File: config.mk
export PLATFORM = asap7
export DESIGN_NAME = exec_controller
export DESIGN_NICKNAME = d
export VERILOG_FILES = /design/src/rtl/exec_controller.sv
export SDC_FILE = /design/constraint.sdc
export NUM_CORES = 1
export LEC_CHECK = 0
export ABC_CLOCK_PERIOD_IN_PS = 338
export BUFFER_PORTS_ARGS = -buffer_cell BUFx3_ASAP7_75t_R
export CORE_MARGIN = 1.2
export CORE_UTILIZATION = 32
export CORNER = TC
export DETAILED_ROUTE_END_ITERATION = 10
export GPL_TIMING_DRIVEN = 1
export PLACE_DENSITY = 0.69
export SLEW_MARGIN = 15
export SYNTH_ARGS = -nofsm -noshare
export SYNTH_HDL_FRONTEND = slang
export SYNTH_SLANG_ARGS = --single-unit
File: constraint.sdc
# times in ps, capacitances in fF
create_clock -name clk -period 338 [get_ports clk]
set_clock_uncertainty 5 [all_clocks]
set_input_delay 67.6 -clock clk [delete_from_list [all_inputs] [get_ports clk]]
set_output_delay 67.6 -clock clk [all_outputs]
set_load 2 [all_outputs]
File: src/rtl/exec_controller.sv
// Run/halt/step/breakpoint execution controller with saturating cycle counter.
// Define EXEC_CTRL_BREAKPOINT_EN to build the breakpoint logic and BRK state.
module exec_controller #(
    parameter int I_ADDR_W = 12,
    parameter int COUNT_W  = 16
) (
    input  logic                clk,
    input  logic                reset,
    input  logic                run_req,
    input  logic                halt_req,
    input  logic                step_req,
    input  logic                halt_instr,
    input  logic [I_ADDR_W-1:0] pc,
    input  logic [I_ADDR_W-1:0] bp_addr,
    input  logic                bp_valid,
    input  logic                clr_count,
    output logic                cpu_en,
    output logic [1:0]          state,
    output logic [1:0]          stop_cause,
    output logic                step_done,
    output logic [COUNT_W-1:0]  cycle_count
);

    typedef enum logic [1:0] {
        S_HALTED = 2'd0,
        S_RUN    = 2'd1,
        S_STEP   = 2'd2,
        S_BRK    = 2'd3
    } state_t;

    localparam logic [1:0] C_REQ  = 2'd0;
    localparam logic [1:0] C_HALT = 2'd1;
    localparam logic [1:0] C_BP   = 2'd2;
    localparam logic [1:0] C_STEP = 2'd3;

    state_t               r_state;
    state_t               w_state_nxt;
    logic [1:0]           r_cause;
    logic [1:0]           w_cause_nxt;
    logic                 r_step_done;
    logic                 r_bp_skip;
    logic                 w_bp_skip_nxt;
    logic                 w_bp_hit;
    logic [COUNT_W-1:0]   r_count;

`ifdef EXEC_CTRL_BREAKPOINT_EN
    assign w_bp_hit = bp_valid && (pc == bp_addr) && !r_bp_skip;
`else
    logic w_unused;
    assign w_bp_hit = 1'b0;
    assign w_unused = &{1'b0, bp_valid, bp_addr, pc};
`endif

    always_comb begin
        cpu_en = ((r_state == S_RUN) && !w_bp_hit) || (r_state == S_STEP);
    end

    always_comb begin
        w_state_nxt   = r_state;
        w_cause_nxt   = r_cause;
        // Skip is held until the resumed instruction actually executes
        w_bp_skip_nxt = cpu_en ? 1'b0 : r_bp_skip;
        unique case (r_state)
            S_HALTED, S_BRK: begin
                if (halt_req) begin
                    w_state_nxt = S_HALTED;
                    if (r_state == S_BRK) w_cause_nxt = C_REQ;
                end else if (step_req) begin
                    w_state_nxt   = S_STEP;
                    w_bp_skip_nxt = 1'b1;
                end else if (run_req) begin
                    w_state_nxt   = S_RUN;
                    w_bp_skip_nxt = 1'b1;
                end
            end
            S_RUN: begin
                if (cpu_en && halt_instr) begin
                    w_state_nxt = S_HALTED;
                    w_cause_nxt = C_HALT;
                end else if (halt_req) begin
                    w_state_nxt = S_HALTED;
                    w_cause_nxt = C_REQ;
                end else if (w_bp_hit) begin
                    w_state_nxt = S_BRK;
                    w_cause_nxt = C_BP;
                end
            end
            S_STEP: begin
                w_state_nxt = S_HALTED;
                w_cause_nxt = halt_instr ? C_HALT : C_STEP;
            end
            default: begin
                w_state_nxt = S_HALTED;
            end
        endcase
    end

    always_ff @(posedge clk or posedge reset) begin
        if (reset) begin
            r_state     <= S_HALTED;
            r_cause     <= C_REQ;
            r_step_done <= 1'b0;
            r_bp_skip   <= 1'b0;
        end else begin
            r_state     <= w_state_nxt;
            r_cause     <= w_cause_nxt;
            r_step_done <= (r_state == S_STEP);
            r_bp_skip   <= w_bp_skip_nxt;
        end
    end

    always_ff @(posedge clk or posedge reset) begin
        if (reset) begin
            r_count <= '0;
        end else if (clr_count) begin
            r_count <= '0;
        end else if (cpu_en && (r_count != {COUNT_W{1'b1}})) begin
            r_count <= r_count + 1'b1;
        end
    end

    assign state       = r_state;
    assign stop_cause  = r_cause;
    assign step_done   = r_step_done;
    assign cycle_count = r_count;

endmodule

# Word level (Yosys, flattened, before mapping)
# Cells that the tools add are included.
# word_totals
wordCells	34
inputBits	32
output_inout_bits	22
ff_bits	21
# op_classes
add_sub_neg	1
mux	13
n_reduce_logical	8
n_eq_ne	8
# ops
op	count
two-way mux 16 bit	2
two-way mux 2 bit	9
adder 16 x 1 -> 16 bit, second input constant	1
inequality test 16 bit, second input constant	1
one-hot mux 2 bit (3 select lines)	2
== test 2 bit, second input constant	2
inequality test 2 bit, second input constant	2
inequality test 4 bit, second input constant	1
inequality test 3 x 2 -> 1 bit, second input constant	1
AND reduction 3 bit	1
== test 2 x 1 -> 1 bit, second input constant	1
logical AND 1 bit	2
zero test 2 bit	1
AND reduction 2 bit	1
nonzero test 2 bit	1
OR reduction 2 bit	1
logical OR 1 bit	1

# Depth between registers and ports, before layout
# Gate-level depths: netlist of the first run.
# depth
depth_word	5
ltp_mapped	7
mapped_depth_nobuf	5

# Worst setup path before layout of the first run
# Ideal clock, no wire load.
# synth_path
path_kind	register -> register
startpoint	register r_count[1], in the netlist cycle_count[1]
endpoint	register r_count[12], in the netlist cycle_count[12]
slack_ps	28.1
synth_period_minus_slack_ps	309.9
setup_time_ps	19.9
n_path_buf	0
t_arrival_ps	285.0
stages_incl_launch_ff	6
required_ps	313.1
cell_sequence	DFFASRHQNx1 OR5x1 OR5x1 OR4x1 OAI21x1 AND3x2
# synth_via
elab_chain_cells	3
elab_cells_between_ends	6
classes_between	1 x add/sub; 1 x eq/ne; 2 x mux; 2 x reduce/logical
# synth_rtl
item	line	text
start: declaration	44	logic [COUNT_W-1:0] r_count;
start signal: assignment	118	r_count <= r_count + 1'b1;
adder 16 x 1 -> 16 bit / inequality test 16 bit (equally long branches)	118, 117	
two-way mux 16 bit / logical AND 1 bit (equally long branches)	117	end else if (cpu_en && (r_count != {COUNT_W{1'b1}})) begin
two-way mux 16 bit / nonzero test 2 bit (equally long branches)	--	
# Parallel ways exist; a longest one is shown, timed or not. The select of a mux whose other input is x is not followed.
# A chain may end at the register's enable or synchronous reset.

# Worst setup path after layout of the first run
# layout_path
startpoint	register r_count[3], in the netlist cycle_count[3]
endpoint	register r_count[0], in the netlist cycle_count[0]
# layout_via
elab_chain_cells	3
# layout_rtl
item	line
inequality test 16 bit	117
logical AND 1 bit	117
nonzero test 2 bit (no line)	--
# Every way passes these cells.

==> flow_summary_export.csv, run 1 <==
group,metric,value,unit
outcome,status,"finished, final reports clean",
grt,grt_first_pass_wirelength,493,µm
route,m4_length,34,µm
finish,finish.utilization,44.25,%
timing,min_period_over_period,95.90,%
timing,worst_slew_pin_slew,174.1,ps
finish,area_growth,32.24,%
pwr,leakage,0.01816,µW
timing,rsz0062_at_grt,"false",
critical_path,path_cells,"OR5x1, OR4x2, OAI21x1, XNOR2x2, AND2x2",
pwr,irDropWorstVdd,1490,µV
timing,slew_headroom,45.60,%
grt,grt_usage,4.104,%
critical_path,regToRegSetupSlack,14,ps
synth,yosys_register_bits,21,
critical_path,path_delay_family,"simple AND/OR/NAND/NOR gates",
die,initial_utilization,33.46,%
cts,cts_tree,"built",
route,vias,1226,
critical_path,cp_slowest_cell,"DFFASRHQNx1",
cts,clk_pin_slew,34,ps
die,die_area,93.32,µm²
finish,num_antenna_cells,0,
cts,htreeDepth,1,
finish,post_route_cells_drive_above_1_share,39.20,%
placement,preCtsSetupSlack,19.28,ps
synth,async_flop_share,100.0,%
synth,yosys_warnings,1,
timing,finalMaxSlewViolations,0,
timing,post-route-min-period,324.1,ps
synth,synthTopCellsByCount,"INVx1, DFFASRHQNx1, OA211x2, OAI21x1, OR3x1",
critical_path,cp_num_buf_inv,0,
flow_run,cap_violations,0,
critical_path,critical_path_class,"reg -> reg",
synth,synth_most_common_cell,"INVx1",
route,wire_per_inst,1.316,µm
cts,clk_latency,47,ps
cts,ctsLongestPathBuffers,2,
route,ant_nets,0,
grt,overflow,0,
timing,finalSetupTns,0,ps
route,m2_length,112,µm
die,dieHeight,9.660,µm
route,wl,300,µm
synth,synth.distinct_cells,26,
timing,setup_viol,0,
critical_path,cp-end-kind,"register",
die,rows,26,
pwr,power.density,5162,mW/mm²
pwr,power,115.1,µW
critical_path,slowest_delay,72,ps
critical_path,ff2ff_path_depth,5,
route,drc_errors,0,
timing,fin_ws,13.87,ps
synth,synth.avg_cell_area,0.1394,µm²
cts,ctsHoldBuffers,0,
die,die_w,9.660,µm
grt,first_global_vias,1123,
grt,grt_max_degree,22,
die,io_pins,54,
timing,fmax,3085,MHz
route,dr.pass1.iters,4,
placement,gp_congestion,0.5261,
route,route.m3.wl,146,µm
cts,cts_root_buf,"BUFx2",
synth,synth.area.top_cells,"DFFASRHQNx1, INVx1, OA211x2, OAI21x1, XNOR2x2",
placement,portBuffers,28,
critical_path,cp-start-kind,"register",
min_path,whs_path_depth,2,
cts,clock_sinks,21,
timing,hold_viol,0,
synth,yosysSeqAreaShare,47.19,%
finish,fillers,273,
die,core,50.42,µm²
route,drt_iter0_drc,2,
synth,yosysTopAreaCellShare,47.19,%
synth,synth_area,16.87,µm²
critical_path,crit_required,365,ps
cts,cts_buffers,3,
synth,synth_ff_type,"DFFASRHQNx1",
min_path,hp-class,"in -> reg",
finish,nets,209,
critical_path,critPathMaxFanout,11,
synth,synth.largest_area_cell,"DFFASRHQNx1",
route,via_per_inst,5.377,
cts,cts_resized,0,
cts,cts_setup_buffers,0,
placement,dp_hpwl,235.1,µm
critical_path,cp.depth,5,
critical_path,worstPathArrival,351,ps
synth,synth_cells,121,
==> cells in the final DEF, fill, tap and decap left out, drive strengths merged, types with 3 or more instances in the layout <==
cell,netlist,final
OR5,3,3
AO21,3,3
XNOR2,5,5
OAI21,8,8
OR3,7,7
AND3,5,5
INV,26,26
OR2,4,4
DFFASRHQN,21,21
OA21,6,6
BUF,4,39
NAND2,3,3
OA211,8,8
OR4,4,4
TIEHI,1,21
NOR2,4,4
AND2,5,5
==> metal layers <==
| metal | global-route usage, % | part of all wire [%] | up-vias |
|---|---|---|---|
| M1 | - | - | 488 |
| M2 | 9.072 | 37 | 656 |
| M7 | 0 | 0 | - |
| M4 | 2.072 | 11 | 14 |
| M6 | 0 | 0 | 0 |
| M3 | 7.908 | 49 | 68 |
| M5 | 0.9376 | 2.0 | 0 |
==> cell families after synthesis <==
| family | after synthesis | share of synthesized area [%] |
|---|---|---|
| compound gates | 28 | 18.67 |
| xor+xnor | 5 | 4.840 |
| buf+inv | 30 | 8.557 |
| flops | 21 | 47.19 |
| other cells | 1 | 0.2593 |
| simple gates | 36 | 20.48 |
==> sequential cells by signal, indices dropped and copies added (netlist names) <==
signal       flops
stop_cause       2
cycle_count     16
step_done        1
state            2
==> layout make-up <==
type | count | area, µm² | area share (%)
multi-input combinational | 69 | 7.421 | 33.27
tie | 21 | 0.9185 | 4.118
sequential | 21 | 7.961 | 35.69
tap | 52 | 1.516 | 6.797
inverter | 26 | 1.137 | 5.098
clock buffer | 4 | 0.2916 | 1.307
timing repair buffer | 35 | 3.062 | 13.73
==> power breakdown <==
part           internal (µW)  switching, µW  total, µW  leakage, µW
Clock                   12.1           21.4       33.5     0.000273
Combinational           14.9           17.2       32.1       0.0148
Sequential              47.4           2.17       49.6      0.00309
==> metrics by stage <==
| step | std cells | hold WS (ps) | area [µm²] |
|---|---|---|---|
| floorplan | 141 | 52.96 | 17.74 |
| global placement | 224 | 57.41 | 22.02 |
| detailed placement | 224 | 56.13 | 22.02 |
| CTS | 228 | 19.81 | 22.31 |
| global route | 228 | 17.50 | 22.31 |
| finish | 228 | 21.26 | 22.31 |
==> worst paths after layout <==
path                                       startpoint                          end
setup / recovery           cycle_count[3]$_DFFE_PP0P_   cycle_count[0]$_DFFE_PP0P_
hold / removal                              clr_count  cycle_count[15]$_DFFE_PP0P_
setup reg to reg           cycle_count[3]$_DFFE_PP0P_   cycle_count[0]$_DFFE_PP0P_
hold reg to reg             stop_cause[1]$_DFFE_PP0P_    stop_cause[1]$_DFFE_PP0P_
max in group asynchronous                       reset   cycle_count[5]$_DFFE_PP0P_
min in group asynchronous                       reset          step_done$_DFF_PP0_
Note: power is estimated with default switching activity, not from simulation.
==> inputs of run 2 (changes only) <==
--- a/config.mk
+++ b/config.mk
@@ -7,6 +7,7 @@
 export LEC_CHECK = 0
 export ABC_CLOCK_PERIOD_IN_PS = 338
 export BUFFER_PORTS_ARGS = -buffer_cell BUFx3_ASAP7_75t_R
+export CORE_ASPECT_RATIO = 1.25
 export CORE_MARGIN = 1.2
 export CORE_UTILIZATION = 32
 export CORNER = TC
==> flow_summary_export.csv, run 2 (same netlist as run 1, synthesis figures left out) <==
group,metric,value,unit
min_path,hp-class,"in -> reg",
timing,finalSetupTns,0,ps
critical_path,cp_slowest_cell,"DFFASRHQNx1",
finish,largest_reg_flops,16,
grt,grt_max_degree,22,
critical_path,critical_path_class,"reg -> reg",
timing,post-route-min-period,315.3,ps
grt,grt_usage,4.218,%
critical_path,slowest_delay,72,ps
placement,preCtsSetupSlack,27.36,ps
cts,cts_resized,0,
route,m2_length,118,µm
grt,overflow,0,
finish,num_antenna_cells,0,
cts,cts_root_buf,"BUFx2",
cts,htreeDepth,1,
cts,ctsLongestPathBuffers,2,
finish,final_common_cell,"BUFx3",
die,core,50.32,µm²
outcome,status,"finished, final reports clean",
finish,post_route_cells_drive_above_1_share,39.55,%
critical_path,cp-end-kind,"register",
die,dieHeight,10.52,µm
flow_run,cap_violations,0,
cts,cts_tree,"built",
critical_path,cpMostUsedCell,"OR5x1",
placement,gp_congestion,0.5048,
route,wl,300,µm
cts,ctsHoldBuffers,0,
route,dr.pass1.iters,2,
timing,fmax,3172,MHz
finish,nets,210,
cts,clk_latency,47,ps
cts,clock_sinks,21,
timing,min_period_over_period,93.28,%
timing,slew_headroom,46.54,%
critical_path,cp-start-kind,"register",
die,initial_utilization,33.53,%
route,m4_length,18,µm
cts,clk_pin_slew,35,ps
die,io_pins,54,
critical_path,regToRegSetupSlack,23,ps
finish,fillers,276,
die,die_area,93.55,µm²
cts,cts_buffers,3,
grt,first_global_vias,1188,
critical_path,path_cells,"OR5x1, OR5x1, OR4x1, OAI21x1, AND3x2",
timing,worst_slew_pin_slew,171.1,ps
pwr,irDropWorstVdd,1451,µV
route,via_per_inst,5.153,
finish,area_growth,34.57,%
finish,final_area,22.70,µm²
route,drc_errors,0,
grt,grt_first_pass_wirelength,514,µm
route,vias,1211,
route,drt_iter0_drc,14,
die,die_w,8.894,µm
die,rows,29,
finish,final_cell_mix,"BUFx3, INVx1, DFFASRHQNx1, TIEHIx1",
cts,cts_setup_buffers,0,
pwr,leakage,0.01853,µW
route,wire_per_inst,1.277,µm
critical_path,crit_required,364,ps
pwr,power,125.7,µW
timing,hold_viol,0,
placement,dp_hpwl,244.6,µm
timing,fin_ws,22.71,ps
pwr,power.density,5535,mW/mm²
route,route.m3.wl,154,µm
route,ant_nets,0,
timing,rsz0062_at_grt,"false",
placement,portBuffers,28,
critical_path,worstPathArrival,341,ps
timing,finalMaxSlewViolations,0,
timing,setup_viol,0,
placement,placed_area,22.28,µm²
critical_path,critPathMaxFanout,4,
-- run 2: cell count changes in the layout (fill, tap and decap cells not counted), sizes merged --
cell	before	now
BUF	39	40
-- run 2: final timing paths --
| check | from | endpoint | depth (start not counted) |
|---|---|---|---|
| max | cycle_count[3]$_DFFE_PP0P_ | cycle_count[12]$_DFFE_PP0P_ | 5 |
| min | halt_req | state[0]$_DFFE_PP0P_ | 2 |
| max reg2reg | cycle_count[3]$_DFFE_PP0P_ | cycle_count[12]$_DFFE_PP0P_ | 5 |
| min in group asynchronous | reset | cycle_count[13]$_DFFE_PP0P_ | 2 |
| min reg2reg | stop_cause[1]$_DFFE_PP0P_ | stop_cause[1]$_DFFE_PP0P_ | 1 |
| max in group asynchronous | reset | cycle_count[4]$_DFFE_PP0P_ | 2 |
-- run 2: per-layer routing --
metal  up-vias  global-route usage (%)  part of all wire, %
M7           -                       0                    0
M6           0                       0                    0
M5           0                   1.400                  3.0
M4          18                   1.735                  6.0
M3          42                   8.545                   51
M2         660                   8.876                   39
M1         491                       -                    -
-- run 2: report_power, final --
| group | internal (µW) | switching, µW |
|---|---|---|
| logic | 15.5 | 17.3 |
| clock network | 21.6 | 21.9 |
| registers | 47.4 | 2.11 |
| total | 84.4 | 41.2 |
-- run 2: final cells by class --
cell class	count	area [µm²]	area share (%)
multi-input cells	69	7.421	32.69
well taps	58	1.691	7.450
tie cells	21	0.9185	4.046
repair buffers	36	3.149	13.87
inverters	26	1.137	5.010
clock buffers	4	0.4228	1.863
flip-flops and latches	21	7.961	35.07
-- run 2: critical path: cells and delay by family, from the launching register on --
family / cells / cell delay (ps)
compound gates: 1 / 17
flops: 1 / 72
simple gates: 4 / 204
-- run 2: per-stage QoR --
stage	hold slack [ps]	std cells	utilization (%)
global route	19.16	235	45.12
detailed placement	55.03	231	44.28
CTS	20.91	235	45.12
floorplan	52.96	141	-
global placement	55.90	231	44.28
finish	21.03	235	45.12
==> inputs of run 3 (changes only) <==
--- a/config.mk
+++ b/config.mk
@@ -5,15 +5,15 @@
 export SDC_FILE = /design/constraint.sdc
 export NUM_CORES = 1
 export LEC_CHECK = 0
+export ABC_AREA = 1
 export ABC_CLOCK_PERIOD_IN_PS = 338
-export BUFFER_PORTS_ARGS = -buffer_cell BUFx3_ASAP7_75t_R
+export BUFFER_PORTS_ARGS = -buffer_cell BUFx4_ASAP7_75t_R
 export CORE_ASPECT_RATIO = 1.25
-export CORE_MARGIN = 1.2
 export CORE_UTILIZATION = 32
 export CORNER = TC
 export DETAILED_ROUTE_END_ITERATION = 10
 export GPL_TIMING_DRIVEN = 1
-export PLACE_DENSITY = 0.69
+export PLACE_DENSITY = 0.66
 export SLEW_MARGIN = 15
 export SYNTH_ARGS = -nofsm -noshare
 export SYNTH_HDL_FRONTEND = slang
==> flow_summary_export.csv, run 3 <==
group,metric,value,unit
outcome,status,"finished, final reports clean",
timing,min_period_over_period,87.82,%
route,vias,1558,
cts,ctsLongestPathBuffers,2,
cts,ctsHoldBuffers,0,
finish,final_area,27.73,µm²
route,route.m3.wl,207,µm
die,core,65.44,µm²
finish,nets,260,
die,initial_utilization,33.38,%
min_path,hp-class,"in -> reg",
pwr,leakage,0.01974,µW
die,die_w,9.389,µm
finish,final_common_cell,"NAND2x1",
placement,place_inst,289,
route,wire_per_inst,1.372,µm
critical_path,timing.rr.end,"cycle_count[11]$_DFFE_PP0P_",
route,drc_errors,0,
placement,gp_congestion,0.5145,
grt,grt_usage,4.928,%
pwr,power.density,6158,mW/mm²
grt,grt_max_degree,22,
finish,finish.utilization,42.38,%
cts,cts_setup_buffers,0,
cts,cts_buffers,3,
timing,fmax,3369,MHz
route,via_per_inst,5.317,
synth,yosys_warnings,1,
route,ant_nets,0,
die,dieHeight,11.24,µm
synth,synth.distinct_cells,25,
synth,synth_cells,176,
timing,finalSetupTns,0,ps
route,wl,402,µm
route,m4_length,28,µm
critical_path,cp-end-kind,"primary output",
grt,overflow,0,
min_path,whs_path_depth,2,
placement,portBuffers,28,
pwr,irDropWorstVdd,1295,µV
synth,async_flop_share,100.0,%
synth,synth_most_common_cell,"NAND2x1",
grt,first_global_vias,1559,
placement,placed_area,27.44,µm²
timing,rsz0062_at_grt,"false",
critical_path,regToRegSetupSlack,44,ps
synth,synth_area,21.84,µm²
die,io_pins,54,
finish,num_antenna_cells,0,
finish,area_growth,26.97,%
cts,clk_pin_slew,36,ps
synth,synth.avg_cell_area,0.1241,µm²
pwr,p_seq_share,39.1,%
pwr,pwr-share-clk,20.9,%
flow_run,cap_violations,0,
synth,synthTopCellsByCount,"NAND2x1, INVx1, NOR2x1",
timing,hold_ws,23.95,ps
timing,worst_slew_pin_slew,179.1,ps
placement,dp_hpwl,324.5,µm
critical_path,critical_path_class,"reg -> out",
cts,clk_latency,49,ps
synth,synth_ff_type,"DFFASRHQNx1",
critical_path,crit_required,265,ps
finish,post_route_cells_drive_above_1_share,21.59,%
finish,final_cell_mix,"NAND2x1, INVx1, NOR2x1",
cts,clock_sinks,21,
cts,htreeDepth,1,
critical_path,cp-start-kind,"register",
route,m2_length,150,µm
critical_path,critPathMaxFanout,6,
timing,setup_viol,0,
grt,grt_first_pass_wirelength,667,µm
synth,yosysSeqAreaShare,36.45,%
critical_path,setup.worst_path.start,"state[1]$_DFFE_PP0P_",
cts,cts_resized,0,
critical_path,rr_startpoint,"cycle_count[6]$_DFFE_PP0P_",
route,drt_iter0_drc,18,
synth,synth.largest_area_cell,"DFFASRHQNx1",
timing,post-route-min-period,296.8,ps
die,rows,33,
timing,slew_headroom,44.04,%
pwr,p_sw_share,40.59,%
finish,fillers,366,
synth,synth.area.top_cells,"DFFASRHQNx1, NAND2x1, NOR2x1, OAI21x1, INVx1",
finish,largest_reg_flops,16,
cts,cts_root_buf,"BUFx2",
synth,yosysTopAreaCellShare,36.45,%
pwr,intPower,101.4,µW
timing,hold_viol,0,
critical_path,worstSetupEndpoint,"cpu_en",
route,dr.pass1.iters,2,
finish,fin_cells,293,
pwr,pwr-share-comb,40.0,%
synth,yosys_register_bits,21,
timing,finalMaxSlewViolations,0,
cts,cts_tree,"built",
critical_path,worstPathArrival,224,ps
die,die_area,105.5,µm²
critical_path,ff2ff_path_depth,8,
pwr,p_sw,69.31,µW
-- run 3: changes by cell type after synthesis, sizes merged, moves of 6 or more --
| cell | change |
|---|---|
| NAND2 | +33 |
| NOR2 | +27 |
| OA211 | -8 |
| AOI21 | +7 |
| INV | +6 |
-- run 3: critical path, stage by stage, from the launching register on --
cell and delay (ps):
DFFASRHQNx1 87, XOR2x2 56, BUFx4 33
-- run 3: cells by family after synthesis --
family          share of synthesized area [%]
xor+xnor                                2.203
simple gates                            34.78
compound gates                          18.22
other cells                            0.2003
flops                                   36.45
buf+inv                                 8.144
-- run 3: how the worst min path moves through the flow --
stage	end	start	slack, ps
after floorplan	stop_cause[1]$_DFFE_PP0P_	stop_cause[1]$_DFFE_PP0P_	49
after global placement	stop_cause[1]$_DFFE_PP0P_	stop_cause[1]$_DFFE_PP0P_	50
after detailed placement	stop_cause[1]$_DFFE_PP0P_	stop_cause[1]$_DFFE_PP0P_	51
after CTS	stop_cause[1]$_DFFE_PP0P_	halt_instr	24
after global routing	stop_cause[1]$_DFFE_PP0P_	halt_instr	22
final	stop_cause[1]$_DFFE_PP0P_	halt_instr	24
-- run 3: power groups by stage --
stage / registers [µW] / logic [µW] / clock network, µW
after detailed placement: 68.9 / 68.8 / 0
after CTS: 67.0 / 69.0 / 36.3
after floorplan: 68.7 / 45.9 / 0
after global placement: 68.7 / 68.6 / 0
final: 66.8 / 68.3 / 35.7
after global routing: 67.5 / 72.0 / 37.7
-- run 3: per-stage QoR --
stage / total power [µW] / worst slack (ps)
after floorplan: 114.5 / 70.59
after global placement: 137.3 / 49.67
after detailed placement: 137.7 / 47.24
after CTS: 172.3 / 40.25
after global routing: 177.3 / 33.72
final: 170.8 / 41.17
-- run 3: layout make-up --
cell class / count / area (µm²) / share of cell area (%)
clock buffer: 4 / 0.2916 / 1.052
inverter: 32 / 1.400 / 5.047
multi-input combinational: 118 / 12.06 / 43.48
sequential: 21 / 7.961 / 28.71
timing repair buffer: 31 / 3.178 / 11.46
tie: 21 / 0.9185 / 3.312
tap: 66 / 1.925 / 6.940
-- run 3: layer usage --
layer	share of wire (%)	global-route usage, %	vias to the layer above
M7	0	0	-
M6	0	0	0
M5	3.7	1.543	0
M4	7.0	1.477	21
M3	51	10.80	61
M2	37	10.03	854
M1	-	-	622
